## config.mk

```make
export PLATFORM = asap7
export DESIGN_NAME = forward_history_updater
export DESIGN_NICKNAME = d
export VERILOG_FILES = /design/src/rtl/second_chance_pkg.sv /design/src/rtl/fwd_history_cam.sv /design/src/rtl/forward_history_updater.sv
export SDC_FILE = /design/constraint.sdc
export NUM_CORES = 1
export LEC_CHECK = 0
export BUFFER_PORTS_ARGS = -buffer_cell BUFx2_ASAP7_75t_R
export CAP_MARGIN = 20
export CORE_MARGIN = 1
export CORE_UTILIZATION = 25
export CORNER = BC
export DETAILED_ROUTE_END_ITERATION = 10
export GPL_TIMING_DRIVEN = 0
export PLACE_DENSITY_LB_ADDON = 0.12
export REMOVE_ABC_BUFFERS = 1
export SLEW_MARGIN = 10
export SYNTH_ARGS = -nofsm -noshare
export SYNTH_HDL_FRONTEND = slang
export SYNTH_SLANG_ARGS = --single-unit
```

## constraint.sdc

```tcl
# times in ps, capacitances in fF
create_clock -name clk -period 490 [get_ports clk]
set_input_delay 0 -clock clk [delete_from_list [all_inputs] [get_ports clk]]
set_output_delay 0 -clock clk [all_outputs]
set_load 0.5 [all_outputs]
```

## src/rtl/second_chance_pkg.sv

```systemverilog
// second_chance_pkg: default widths and the priority first-match helper shared by the forwarding stage.
package second_chance_pkg;
  localparam int DATA_WIDTH_D = 4;
  localparam int KEY_WIDTH_D = 2;
  localparam int HASH_ADR_WIDTH_D = 2;
  localparam int SHIFT_HASH_ADR_WIDTH_D = 2;
  localparam int FWD_DEPTH_D = 3;
  // Lowest set bit wins: bit 0 is the youngest candidate.
  function automatic int first_idx(input logic [31:0] hits);
    first_idx = 0;
    for (int i = 31; i >= 0; i--)
      if (hits[i]) first_idx = i;
  endfunction
endpackage

```

## src/rtl/fwd_history_cam.sv

```systemverilog
// fwd_history_cam: DEPTH-entry write history with youngest-first address match and payload mux.
module fwd_history_cam #(
  parameter int ADR_W = 2,
  parameter int PAYLOAD_W = 1,
  parameter int DEPTH = 3
) (
  input  logic                 clk,
  input  logic                 reset,
  input  logic                 clk_en,
  input  logic                 flush_i,
  input  logic                 push_i,
  input  logic [ADR_W-1:0]     push_adr_i,
  input  logic [PAYLOAD_W-1:0] push_pl_i,
  input  logic [ADR_W-1:0]     look_adr_i,
  input  logic [PAYLOAD_W-1:0] dflt_pl_i,
  output logic                 hit_o,
  output logic [PAYLOAD_W-1:0] pl_o
);
  import second_chance_pkg::*;
  logic [DEPTH-1:0] vld_q, vld_d;
  logic [DEPTH-1:0][ADR_W-1:0] adr_q, adr_d;
  logic [DEPTH-1:0][PAYLOAD_W-1:0] pl_q, pl_d;
  logic [DEPTH:0] hits;
  logic [DEPTH:0][PAYLOAD_W-1:0] cand;
  int sel;
  // The same-cycle write is candidate 0 so it overrides everything in history.
  always_comb begin
    hits[0] = push_i && push_adr_i == look_adr_i;
    cand[0] = push_pl_i;
    for (int i = 0; i < DEPTH; i++) begin
      hits[i+1] = vld_q[i] && adr_q[i] == look_adr_i;
      cand[i+1] = pl_q[i];
    end
    sel = first_idx(32'(hits));
    hit_o = |hits;
    pl_o = dflt_pl_i;
    for (int i = 0; i <= DEPTH; i++)
      if (hit_o && i == sel) pl_o = cand[i];
  end
  always_comb begin
    vld_d = vld_q;
    adr_d = adr_q;
    pl_d = pl_q;
    if (flush_i) vld_d = '0;
    else if (push_i) begin
      for (int i = DEPTH - 1; i > 0; i--) begin
        vld_d[i] = vld_q[i-1];
        adr_d[i] = adr_q[i-1];
        pl_d[i] = pl_q[i-1];
      end
      vld_d[0] = 1'b1;
      adr_d[0] = push_adr_i;
      pl_d[0] = push_pl_i;
    end
  end
  always_ff @(posedge clk or posedge reset)
    if (reset) begin
      vld_q <= '0;
      adr_q <= '0;
      pl_q <= '0;
    end else if (clk_en) begin
      vld_q <= vld_d;
      adr_q <= adr_d;
      pl_q <= pl_d;
    end
endmodule

```

## src/rtl/forward_history_updater.sv

```systemverilog
// forward_history_updater: corrects stale table reads against recent main/next-table writes; registered result.
module forward_history_updater
  import second_chance_pkg::*;
#(
  parameter int DATA_WIDTH = DATA_WIDTH_D,
  parameter int KEY_WIDTH = KEY_WIDTH_D,
  parameter int HASH_ADR_WIDTH = HASH_ADR_WIDTH_D,
  parameter int SHIFT_HASH_ADR_WIDTH = SHIFT_HASH_ADR_WIDTH_D,
  parameter int FWD_DEPTH = FWD_DEPTH_D
) (
  input  logic                            clk,
  input  logic                            reset,
  input  logic                            clk_en,
  input  logic                            flush_i,
  input  logic                            lk_valid_i,
  input  logic [HASH_ADR_WIDTH-1:0]       lk_hash_adr_i,
  input  logic [KEY_WIDTH-1:0]            lk_key_i,
  input  logic [DATA_WIDTH-1:0]           lk_data_i,
  input  logic                            lk_is_valid_i,
  input  logic [SHIFT_HASH_ADR_WIDTH-1:0] lk_shift_adr_i,
  input  logic                            lk_shift_valid_i,
  input  logic                            upd_valid_i,
  input  logic [HASH_ADR_WIDTH-1:0]       upd_hash_adr_i,
  input  logic [KEY_WIDTH-1:0]            upd_key_i,
  input  logic [DATA_WIDTH-1:0]           upd_data_i,
  input  logic                            upd_is_valid_i,
  input  logic [SHIFT_HASH_ADR_WIDTH-1:0] upd_shift_adr_i,
  input  logic                            upd_shift_valid_i,
  input  logic                            nupd_valid_i,
  input  logic [SHIFT_HASH_ADR_WIDTH-1:0] nupd_hash_adr_i,
  input  logic                            nupd_is_valid_i,
  output logic                            out_valid_o,
  output logic [KEY_WIDTH-1:0]            correct_key_o,
  output logic [DATA_WIDTH-1:0]           correct_data_o,
  output logic                            correct_is_valid_o,
  output logic [SHIFT_HASH_ADR_WIDTH-1:0] correct_shift_hash_adr_o,
  output logic                            correct_shift_valid_o,
  output logic                            hit_main_o,
  output logic                            hit_shift_o
);
  localparam int PW = KEY_WIDTH + DATA_WIDTH + SHIFT_HASH_ADR_WIDTH + 2;
  localparam int RW = PW + 3;
  logic [PW-1:0] m_pl;
  logic m_hit, n_hit, n_pl;
  logic [KEY_WIDTH-1:0] m_key;
  logic [DATA_WIDTH-1:0] m_data;
  logic m_v, m_sv;
  logic [SHIFT_HASH_ADR_WIDTH-1:0] m_sadr;
  logic [RW-1:0] res_q, res_d;
  assign {m_key, m_data, m_v, m_sadr, m_sv} = m_pl;
  fwd_history_cam #(.ADR_W(HASH_ADR_WIDTH), .PAYLOAD_W(PW), .DEPTH(FWD_DEPTH)) u_main (
    .clk(clk), .reset(reset), .clk_en(clk_en), .flush_i(flush_i),
    .push_i(upd_valid_i), .push_adr_i(upd_hash_adr_i),
    .push_pl_i({upd_key_i, upd_data_i, upd_is_valid_i, upd_shift_adr_i, upd_shift_valid_i}),
    .look_adr_i(lk_hash_adr_i),
    .dflt_pl_i({lk_key_i, lk_data_i, lk_is_valid_i, lk_shift_adr_i, lk_shift_valid_i}),
    .hit_o(m_hit), .pl_o(m_pl)
  );
  // The next-table lookup follows the possibly forwarded shift address, not the raw read.
  fwd_history_cam #(.ADR_W(SHIFT_HASH_ADR_WIDTH), .PAYLOAD_W(1), .DEPTH(FWD_DEPTH)) u_shift (
    .clk(clk), .reset(reset), .clk_en(clk_en), .flush_i(flush_i),
    .push_i(nupd_valid_i), .push_adr_i(nupd_hash_adr_i), .push_pl_i(nupd_is_valid_i),
    .look_adr_i(m_sadr), .dflt_pl_i(m_sv),
    .hit_o(n_hit), .pl_o(n_pl)
  );
  always_comb res_d = {lk_valid_i, m_hit, n_hit, m_key, m_data, m_v, m_sadr, n_pl};
  always_ff @(posedge clk or posedge reset)
    if (reset) res_q <= '0;
    else if (clk_en) res_q <= res_d;
  assign {out_valid_o, hit_main_o, hit_shift_o, correct_key_o, correct_data_o,
          correct_is_valid_o, correct_shift_hash_adr_o, correct_shift_valid_o} = res_q;
endmodule

```

==> impl_summary.log, run 1 <==
INFO  metric mappedNetlistArea = 53.4 um^2
INFO  metric totalWireLength = 1.24 mm
INFO  metric detail_route.drc_violations = 0
INFO  metric ant_nets = 0
INFO  metric clk_pin_slew = 16 ps
INFO  metric placedCellCount = 562
INFO  metric m3_wirelength = 572 um
INFO  metric synth_top_flop_cell = DFFASRHQNx1_ASAP7_75t_R
INFO  metric drt_pass1_iterations = 2
INFO  metric timing.max_slew.rel_slack = 36.8%
INFO  metric timing.critical_path.to_type = flip-flop
INFO  metric number_of_buffers_inserted_by_port_buffering = 46
INFO  metric die_height = 16.6 um
INFO  metric viasPerCell = 6.14
INFO  metric max_slew.worst_pin.slew = 202 ps
INFO  metric wirelength_m2 = 553 um
INFO  metric ys_warnings = 1
INFO  metric post_cts_resize_count = 0
INFO  metric cts_max_level = 3
INFO  metric synth_seq_cells = 64
INFO  metric cp_max_fo = 22
INFO  metric final_cells = 639
INFO  metric post-route-period-util = 69.1%
INFO  metric sequence_of_cells_on_the_critical_path = XNOR2x1 -> OR3x2 -> AND4x1 -> OR4x1 -> OA21x2 -> XOR2x2 -> AND3x1 -> AND3x1 -> AO221x2
INFO  metric achievable-frequency = 2950 MHz
INFO  metric initial_detailed_routing_violation_count = 59
INFO  metric cts-root-buf = BUFx4_ASAP7_75t_R
INFO  metric status = completed
INFO  metric clk-insertion-delay-late = 47 ps
INFO  metric cts_buffers = 9
INFO  metric criticalPathCategory = reg2reg
INFO  metric max_cap_viol_count = 0
INFO  metric core-area = 209 um^2
INFO  metric share_of_synthesized_area_occupied_by_flip_flops_and_latches = 45.5%
INFO  metric nets = 562
INFO  metric grt_pass1_vias = 3727
INFO  metric initial_core_util = 25.6%
INFO  metric power_per_cell_area = 9140 nW/um^2
INFO  metric num_io_pins = 47
INFO  metric netlist-cell-type-count = 35
INFO  metric fp.dieArea = 276 um^2
INFO  metric gp_routability_congestion = 0.516
INFO  metric fin_crit = 339 ps
INFO  metric final_core_utilization = 32.5%
INFO  metric place.detailed.hpwl = 817 um
INFO  metric grt_start_max_net_pins = 36
INFO  metric wire_per_inst = 1.93 um
INFO  metric layout-area-overhead-vs-synth = 27.2%
INFO  metric global_route.overflow_total = 0
INFO  metric die_x = 16.6 um
INFO  metric hp-class = in2reg
INFO  metric critical_path.most_common_cell = AND3x1_ASAP7_75t_R
INFO  metric timing_max_transition_violations_final = 0
INFO  metric vias = 3922
INFO  metric crit_path_start_kind = flip-flop
INFO  metric grt_setup_unrepaired = false
INFO  metric vdd_ir_drop_max = 1690 uV
INFO  metric grt_first_pass_wirelength = 1.93 mm
INFO  metric final.setup_skew = 2.58 ps
INFO  metric synthesis.area_per_instance = 0.146 um^2
INFO  metric critPathMaxStageDelay = 56 ps
INFO  metric slowest_cell_on_crit_path = DFFASRHQNx1_ASAP7_75t_R
INFO  metric timing.final.ws_setup = 151 ps
INFO  metric setup-tns-final = 0 ps
INFO  metric ys_async_sr_fraction = 100%
INFO  metric cts_tree = built
INFO  metric max-clock-path-buffers = 2
INFO  metric total_number_of_placement_rows = 53
INFO  metric timing.critical_path.arrival = 372 ps
INFO  metric final-hold-violation-count = 0
INFO  metric cp_data_required_time = 523 ps
INFO  metric fraction_of_layout_instances_using_a_drive_strength_above_1 = 42.4%
INFO  metric place_ws = 153 ps
INFO  metric clock_sink_count = 64
INFO  metric syn-instance-count = 365
INFO  metric n_antenna_cell = 0
INFO  metric m4_length = 62 um
INFO  metric globalRouteTotalUtil = 5.58%
INFO  metric total_leakage_power = 0.0350 uW
INFO  metric count_of_final_setup_violators = 0
## path summary, 6_finish.rpt
| kind | start | end | slack (ps) | cells after the start |
|---|---|---|---|---|
| min | clk_en | res_q[1]$_DFFE_PP0P_ | 2 | 4 |
| min in group asynchronous | reset | u_main.cand[27]$_DFFE_PP0P_ | 2 | 5 |
| max reg2reg | u_main.adr_q[1]$_DFFE_PP0P_ | res_q[0]$_DFFE_PP0P_ | 151 | 9 |
| max | u_main.adr_q[1]$_DFFE_PP0P_ | res_q[0]$_DFFE_PP0P_ | 151 | 9 |
| max in group asynchronous | reset | u_main.cand[11]$_DFFE_PP0P_ | 434 | 6 |
| min reg2reg | u_shift.vld_q[0]$_DFFE_PP0P_ | u_shift.vld_q[1]$_DFFE_PP0P_ | 39 | 1 |
## per-layer routing
layer,GRT usage (%),part of all wire [%],vias up
M3,10.6,46,153
M4,1.66,5.0,38
M7,0,0,-
M2,13.0,45,2244
M1,-,-,1487
M6,0,0,0
M5,2.13,3.8,0
## synth_stat cells, types with 7 or more instances
cell / count / area [um^2]
AO21x1_ASAP7_75t_R: 12 / 1.05
AND2x2_ASAP7_75t_R: 18 / 1.57
XNOR2x2_ASAP7_75t_R: 7 / 1.12
DFFASRHQNx1_ASAP7_75t_R: 64 / 24.3
BUFx2_ASAP7_75t_R: 15 / 1.09
OR4x1_ASAP7_75t_R: 8 / 0.816
AND4x1_ASAP7_75t_R: 7 / 0.714
AND3x1_ASAP7_75t_R: 8 / 0.700
NAND2x1_ASAP7_75t_R: 40 / 3.50
OA211x2_ASAP7_75t_R: 22 / 2.57
OR3x1_ASAP7_75t_R: 13 / 1.14
INVx1_ASAP7_75t_R: 44 / 1.92
OA21x2_ASAP7_75t_R: 38 / 3.88
AOI21x1_ASAP7_75t_R: 19 / 2.22
NOR2x1_ASAP7_75t_R: 8 / 0.700
## layout make-up
cell class	instances	area, um^2
inverters	44	1.94
multi-input cells	235	25.2
clock inverters	1	0.0729
fillers	1044	141
tie cells	64	2.80
clock buffers	15	1.92
flip-flops and latches	64	24.3
repair buffers	110	8.62
well taps	106	3.09
## layout by cell type (no fill, tap or decap), drive strengths merged
cell / Yosys / routed
NOR2: 8 / 8
OR2: 1 / 1
OR5: 1 / 1
NOR3: 2 / 2
OR3: 16 / 16
AOI211: 1 / 1
AO31: 1 / 1
AND4: 9 / 9
NAND3: 1 / 1
XNOR2: 13 / 13
INV: 44 / 45
XOR2: 6 / 6
AO32: 2 / 2
NAND2: 40 / 40
OR4: 8 / 8
OAI22: 4 / 4
AND3: 8 / 8
AO21: 12 / 12
DFFASRHQN: 64 / 64
AOI21: 19 / 19
AND2: 19 / 19
OA21: 38 / 38
OAI21: 1 / 1
AO33: 1 / 1
AO221: 2 / 2
TIEHI: 1 / 64
OA211: 22 / 22
BUF: 21 / 125
## state kept, by name, indices dropped and copies added, names as in the netlist
register / count
u_main.cand: 30
res_q: 13
u_main.adr_q: 6
u_shift.adr_q: 6
u_main.vld_q: 3
u_shift.cand: 3
u_shift.vld_q: 3
## worst max-delay path: cells and delay by family, from the launching register on
kind,cells,cell delay [ps]
and+or+nand+nor,5,174
xor gates and xnor gates,2,51
DFF,1,56
AOI/OAI and AO/OA,2,38
## where the power goes
part	total (uW)	switching [uW]	internal [uW]	leakage (uW)
combinational	194	83.5	110	0.0256
sequential	256	30.8	226	0.00782
clock	171	73.2	97.3	0.00161
## through the flow
stage	hold slack (ps)	cell area, um^2	total power [uW]
after floorplan	4.43	54.2	404
after global placement	16.2	60.6	439
after global routing	0.234	67.9	643
after detailed placement	16.2	61.4	440
after CTS	0.0650	67.8	626
final	1.57	67.9	621
## kinds of logic after synthesis
family | count (synthesis) | synth area share, %
AO/OA/AOI/OAI | 103 | 21.6
flip-flops | 64 | 45.5
other | 1 | 0.0819
AND/OR/NAND/NOR | 113 | 19.7
buffers and inverters | 65 | 7.29
XOR/XNOR | 19 | 5.93
## repair_timing
item,in CTS,in global routing
hold buffers,60,1
hold endpoints to repair,58,1
setup buffers,0,0
(Power assumes the default switching activity.)
==> run 2, diff against run 1 <==
==> constraint.sdc (replaced) <==
# times in ps, capacitances in fF
create_clock -name clk -period 320 [get_ports clk]
set_input_delay 0 -clock clk [delete_from_list [all_inputs] [get_ports clk]]
set_output_delay 0 -clock clk [all_outputs]
set_load 0.5 [all_outputs]
==> run 2 against run 1 <==
  * Non-clock buffer count up 2
  * Critical endpoint unchanged
  * Largest cell class unchanged
  * Sequential cell count unchanged
  * Clock skew about the same
  * Via count is 1.5% higher
  * Register-to-register slack got worse by 140 ps
==> impl_summary.log, run 2 (synthesized netlist as in run 1, its figures left out) <==
INFO  metric clock_power_share = 27.5%
INFO  metric critical_path.most_common_cell = AND3x1_ASAP7_75t_R
INFO  metric timing_max_transition_violations_final = 0
INFO  metric power_per_cell_area = 14000 nW/um^2
INFO  metric number_of_buffers_inserted_by_port_buffering = 46
INFO  metric place_area = 61.4 um^2
INFO  metric cp_max_fo = 22
INFO  metric criticalPathCategory = reg2reg
INFO  metric layout-area-overhead-vs-synth = 27.6%
INFO  metric vias = 3980
INFO  metric nets = 564
INFO  metric switchingPower = 288 uW
INFO  metric grt_pass1_vias = 3759
INFO  metric detail_route.drc_violations = 0
INFO  metric mostFrequentLayoutCells = BUFx2_ASAP7_75t_R, DFFASRHQNx1_ASAP7_75t_R, TIEHIx1_ASAP7_75t_R, INVx1_ASAP7_75t_R, NAND2x1_ASAP7_75t_R
INFO  metric count_of_final_setup_violators = 0
INFO  metric initial_core_util = 25.6%
INFO  metric cts-root-buf = BUFx4_ASAP7_75t_R
INFO  metric crit_path_start_kind = flip-flop
INFO  metric timing.critical_path.to_type = flip-flop
INFO  metric achievable-frequency = 3230 MHz
INFO  metric final.setup_skew = 2.54 ps
INFO  metric slowest_cell_on_crit_path = DFFASRHQNx1_ASAP7_75t_R
INFO  metric num_io_pins = 47
INFO  metric critical_path.startpoint = u_main.adr_q[0]$_DFFE_PP0P_
INFO  metric cts_tree = built
INFO  metric viasPerCell = 6.21
INFO  metric total_leakage_power = 0.0354 uW
INFO  metric post-route-period-util = 96.8%
INFO  metric critical_path.n_buffers_inverters = 0
INFO  metric most_common_library_cell_in_the_layout_ignoring_fill_and_taps = BUFx2_ASAP7_75t_R
INFO  metric hp-class = in2reg
INFO  metric vdd_ir_drop_max = 2600 uV
INFO  metric max-clock-path-buffers = 2
INFO  metric place.detailed.hpwl = 817 um
INFO  metric gp_routability_congestion = 0.516
INFO  metric n_antenna_cell = 0
INFO  metric largest_reg_flops = 30
INFO  metric final.hold.worst_slack = 1.59 ps
INFO  metric die_height = 16.6 um
INFO  metric final_core_utilization = 32.6%
INFO  metric status = completed
INFO  metric timing.critical_path.max_delay_family = simple AND/OR/NAND/NOR gates
INFO  metric clock_sink_count = 64
INFO  metric sequence_of_cells_on_the_critical_path = XNOR2x1 -> OR3x4 -> AND4x2 -> OR4x1 -> OA21x2 -> XOR2x2 -> AND3x1 -> AND3x1 -> AO221x2
INFO  metric timing.critical_path.arrival = 343 ps
INFO  metric grt_start_max_net_pins = 36
INFO  metric critPathMaxStageDelay = 56 ps
INFO  metric grt_first_pass_wirelength = 1.93 mm
INFO  metric core-area = 209 um^2
INFO  metric power.internal = 664 uW
INFO  metric ff_to_ff_start = u_main.adr_q[0]$_DFFE_PP0P_
INFO  metric final_area = 68.1 um^2
INFO  metric die_x = 16.6 um
INFO  metric fin_crit = 310 ps
INFO  metric crit_path_end = res_q[0]$_DFFE_PP0P_
INFO  metric totalWireLength = 1.24 mm
INFO  metric clk-insertion-delay-late = 47 ps
INFO  metric globalRouteTotalUtil = 5.59%
INFO  metric worstHoldStart = clk_en
INFO  metric reg2reg_to = res_q[0]$_DFFE_PP0P_
INFO  metric drt_pass1_iterations = 3
INFO  metric cts_max_level = 3
INFO  metric initial_detailed_routing_violation_count = 55
INFO  metric ant_nets = 0
INFO  metric fraction_of_layout_instances_using_a_drive_strength_above_1 = 43.0%
INFO  metric worst-r2r-setup-slack = 10 ps
INFO  metric max_cap_viol_count = 0
INFO  metric placedCellCount = 562
INFO  metric power.share.switching = 30.2%
INFO  metric timing.max_slew.rel_slack = 35.9%
INFO  metric crit_cells = 9
INFO  metric clk_pin_slew = 16 ps
INFO  metric cts_buffers = 9
INFO  metric reg2reg_depth = 9
INFO  metric max_slew.worst_pin.slew = 205 ps
INFO  metric seqPwrFrac = 41.3%
INFO  metric total_number_of_placement_rows = 53
INFO  metric cp_data_required_time = 353 ps
INFO  metric p_comb_share = 31.3%
INFO  metric final-hold-violation-count = 0
INFO  metric global_route.overflow_total = 0
INFO  metric final_cells = 641
INFO  metric grt_setup_unrepaired = false
INFO  metric fp.dieArea = 276 um^2
INFO  metric wire_per_inst = 1.93 um
## run 2: worst min-delay path by stage
stage	endpoint	cells past startpoint
floorplan	res_q[12]$_DFFE_PP0P_	1
global placement	res_q[12]$_DFFE_PP0P_	2
detailed placement	res_q[12]$_DFFE_PP0P_	2
CTS	u_main.cand[13]$_DFFE_PP0P_	5
global route	res_q[0]$_DFFE_PP0P_	5
finish	res_q[1]$_DFFE_PP0P_	4
## run 2: per-stage QoR
stage | power, uW | TNS, ps | setup slack (ps)
2_1_floorplan | 618 | 0 | 19.0
3_3_place_gp | 672 | -40.6 | -18.4
3_5_place_dp | 674 | -30.5 | -17.0
4_1_cts | 959 | 0 | 3.58
5_1_grt | 985 | 0 | 4.12
6_report | 951 | 0 | 10.3
## run 2: cell type report
type / count / area, um^2
clock inverter: 1 / 0.0729
inverter: 44 / 1.94
fill: 1045 / 141
tie: 64 / 2.80
sequential: 64 / 24.3
multi-input combinational: 235 / 25.2
tap: 106 / 3.09
clock buffer: 15 / 1.92
timing repair buffer: 112 / 8.79
## run 2: worst reg2reg max path: cells and delay by family (launching register included)
kind	cells	stage delay [ps]
compound gates	2	38
xor+xnor	2	54
flops	1	56
simple gates	5	148
## run 2: power by group through the flow
stage                     Clock [uW]  Combinational [uW]  Sequential, uW
final                            261                 298             393
after global routing             277                 312             396
after CTS                        267                 299             393
after detailed placement           0                 274             400
after global placement             0                 270             402
after floorplan                    0                 222             396
## run 2: routing by layer
| metal | global-route usage [%] | routed length, um | up-vias |
|---|---|---|---|
| M7 | 0 | 0 | - |
| M6 | 0 | 0 | 0 |
| M5 | 2.13 | 47 | 0 |
| M4 | 1.66 | 64 | 36 |
| M3 | 10.7 | 580 | 164 |
| M2 | 12.9 | 548 | 2288 |
| M1 | - | - | 1492 |
## run 2: timing repair
action,CTS,global route
resized for setup,2,1
setup buffers,2,0
endpoints found under the setup margin,2,1
pin swaps,1,0
hold buffers,60,1
hold endpoints to repair,58,1
==> run 3, diff against run 2 <==
--- a/config.mk
+++ b/config.mk
@@ -8,7 +8,7 @@
 export BUFFER_PORTS_ARGS = -buffer_cell BUFx2_ASAP7_75t_R
 export CAP_MARGIN = 20
 export CORE_MARGIN = 1
-export CORE_UTILIZATION = 25
+export CORE_UTILIZATION = 59
 export CORNER = BC
 export DETAILED_ROUTE_END_ITERATION = 10
 export GPL_TIMING_DRIVEN = 0
==> run 3 against run 2 <==
  * Clock power down 17%
  * Critical path depth stayed put
  * Final cell count down 5.0%
  * Global-route usage increased by 4.0 points
  * Fmax rose by 1.3%
  * Critical path type unchanged
  * Combinational power up 2%
  * Largest cell class unchanged
  * First-iteration DRC count rose by 150%
  * Wire length down 17%
  * Non-clock buffer count rose by 6
  * Register-to-register slack better by 4 ps
==> impl_summary.log, run 3 (synthesized netlist as in run 1, its figures left out) <==
INFO  metric clk_pin_slew = 24 ps
INFO  metric clk-insertion-delay-late = 45 ps
INFO  metric grt_start_max_net_pins = 40
INFO  metric clock_power_share = 23.7%
INFO  metric cts_buffers = 9
INFO  metric drt_pass1_iterations = 4
INFO  metric max-clock-path-buffers = 2
INFO  metric fraction_of_layout_instances_using_a_drive_strength_above_1 = 43.6%
INFO  metric mostFrequentLayoutCells = BUFx2_ASAP7_75t_R, DFFASRHQNx1_ASAP7_75t_R, TIEHIx1_ASAP7_75t_R, INVx1_ASAP7_75t_R, NAND2x1_ASAP7_75t_R
INFO  metric place_ws = -10.9 ps
INFO  metric total_number_of_placement_rows = 34
INFO  metric switchingPower = 285 uW
INFO  metric die_x = 11.5 um
INFO  metric slowest_cell_on_crit_path = DFFASRHQNx1_ASAP7_75t_R
INFO  metric global_route.overflow_total = 0
INFO  metric number_of_buffers_inserted_by_port_buffering = 46
INFO  metric post-route-period-util = 95.5%
INFO  metric core-area = 86.8 um^2
INFO  metric power.share.switching = 31.3%
INFO  metric timing.critical_path.arrival = 338 ps
INFO  metric place.detailed.hpwl = 676 um
INFO  metric final-hold-violation-count = 0
INFO  metric total_leakage_power = 0.0353 uW
INFO  metric viasPerCell = 6.49
INFO  metric initial_detailed_routing_violation_count = 135
INFO  metric seqPwrFrac = 43.0%
INFO  metric crit_path_start_kind = flip-flop
INFO  metric count_of_final_setup_violators = 0
INFO  metric vdd_ir_drop_max = 3490 uV
INFO  metric cp_max_fo = 22
INFO  metric grt_setup_unrepaired = false
INFO  metric p_comb_share = 33.3%
INFO  metric vias = 3954
INFO  metric largest_reg_flops = 30
INFO  metric status = completed
INFO  metric gp_routability_congestion = 0.531
INFO  metric power.internal = 624 uW
INFO  metric critPathMaxStageDelay = 57 ps
INFO  metric design_power_total = 909 uW
INFO  metric grt_pass1_vias = 3552
INFO  metric criticalPathCategory = reg2reg
INFO  metric wire_per_inst = 1.68 um
INFO  metric cts_max_level = 3
INFO  metric hp-class = in2reg
INFO  metric nets = 570
INFO  metric detail_route.drc_violations = 0
INFO  metric cts-root-buf = BUFx2_ASAP7_75t_R
INFO  metric sequence_of_cells_on_the_critical_path = XNOR2x1 -> OR3x4 -> AND4x2 -> OR4x1 -> OA21x2 -> XOR2x2 -> AND3x1 -> AND3x1 -> AO221x2
INFO  metric grt_first_pass_wirelength = 1.66 mm
INFO  metric power_per_cell_area = 13500 nW/um^2
INFO  metric layout-area-overhead-vs-synth = 25.8%
INFO  metric n_antenna_cell = 0
INFO  metric ant_nets = 0
INFO  metric totalWireLength = 1.02 mm
INFO  metric fin_crit = 306 ps
INFO  metric cp_data_required_time = 352 ps
INFO  metric num_io_pins = 47
INFO  metric max_cap_viol_count = 0
INFO  metric fp.dieArea = 133 um^2
INFO  metric max_slew.worst_pin.slew = 192 ps
INFO  metric initial_core_util = 61.5%
INFO  metric timing.final.ws_setup = 14.4 ps
INFO  metric timing_max_transition_violations_final = 0
INFO  metric die_height = 11.5 um
INFO  metric most_common_library_cell_in_the_layout_ignoring_fill_and_taps = BUFx2_ASAP7_75t_R
INFO  metric achievable-frequency = 3270 MHz
INFO  metric cts_tree = built
INFO  metric setup-tns-final = 0 ps
INFO  metric clock_sink_count = 64
INFO  metric critical_path.most_common_cell = AND3x1_ASAP7_75t_R
INFO  metric globalRouteTotalUtil = 9.59%
INFO  metric final.setup_skew = 3.81 ps
INFO  metric timing.max_slew.rel_slack = 39.9%
INFO  metric timing.critical_path.to_type = flip-flop
## run 3: repair_timing
action | 4_1_cts | 5_1_grt
setup endpoints to repair | 2 | 2
hold buffers | 61 | 2
resized for setup | 2 | 1
pin swaps | 0 | 1
setup buffers | 0 | 6
hold endpoints to repair | 54 | 2
## run 3: worst paths after layout
check | cells after the start | slack, ps | end | from
hold / removal | 5 | 3 | u_shift.vld_q[2]$_DFFE_PP0P_ | flush_i
hold reg to reg | 1 | 39 | u_main.cand[31]$_DFFE_PP0P_ | u_main.cand[31]$_DFFE_PP0P_
max in group asynchronous | 6 | 276 | u_shift.adr_q[1]$_DFFE_PP0P_ | reset
setup reg to reg | 9 | 14 | res_q[0]$_DFFE_PP0P_ | u_main.adr_q[1]$_DFFE_PP0P_
setup / recovery | 9 | 14 | res_q[0]$_DFFE_PP0P_ | u_main.adr_q[1]$_DFFE_PP0P_
min in group asynchronous | 6 | 4 | u_main.cand[16]$_DFFE_PP0P_ | reset
## run 3: cell type report
type | count | area [um^2]
clock inverters | 1 | 0.0875
repair buffers | 118 | 9.32
clock buffers | 15 | 1.52
tie cells | 64 | 2.80
well taps | 68 | 1.98
multi-input cells | 235 | 25.2
flip-flops and latches | 64 | 24.3
fillers | 440 | 19.6
inverters | 44 | 1.94
## run 3: critical path, delay by kind of cell, from the launching register on
family	cells	cell delay [ps]
simple gates	5	142
flops	1	57
xor+xnor	2	51
compound gates	2	37
## run 3: power by group through the flow
stage                     Sequential [uW]  Clock (uW)  Combinational, uW
final                                 391         216                303
after global routing                  395         225                316
after CTS                             392         217                295
after detailed placement              401           0                269
after global placement                401           0                263
after floorplan                       396           0                222
## run 3: per-layer routing
metal	routed length (um)	global-route usage [%]	share of wire, %	vias to the layer above
M4	105	2.72	10	38
M3	522	19.6	51	258
M2	357	21.7	35	2155
M1	-	-	-	1503
M6	0	0	0	0
M7	0	0	0	-
M5	38	3.06	3.7	0
## run 3: per-stage QoR
stage	area, um^2	util [%]	hold WS [ps]	cells
floorplan	54.2	-	4.43	407
global placement	59.5	68.6	16.0	521
detailed placement	60.4	69.6	16.2	524
CTS	66.5	76.6	0.0721	601
global route	67.1	77.4	0.258	609
finish	67.1	77.4	2.66	609
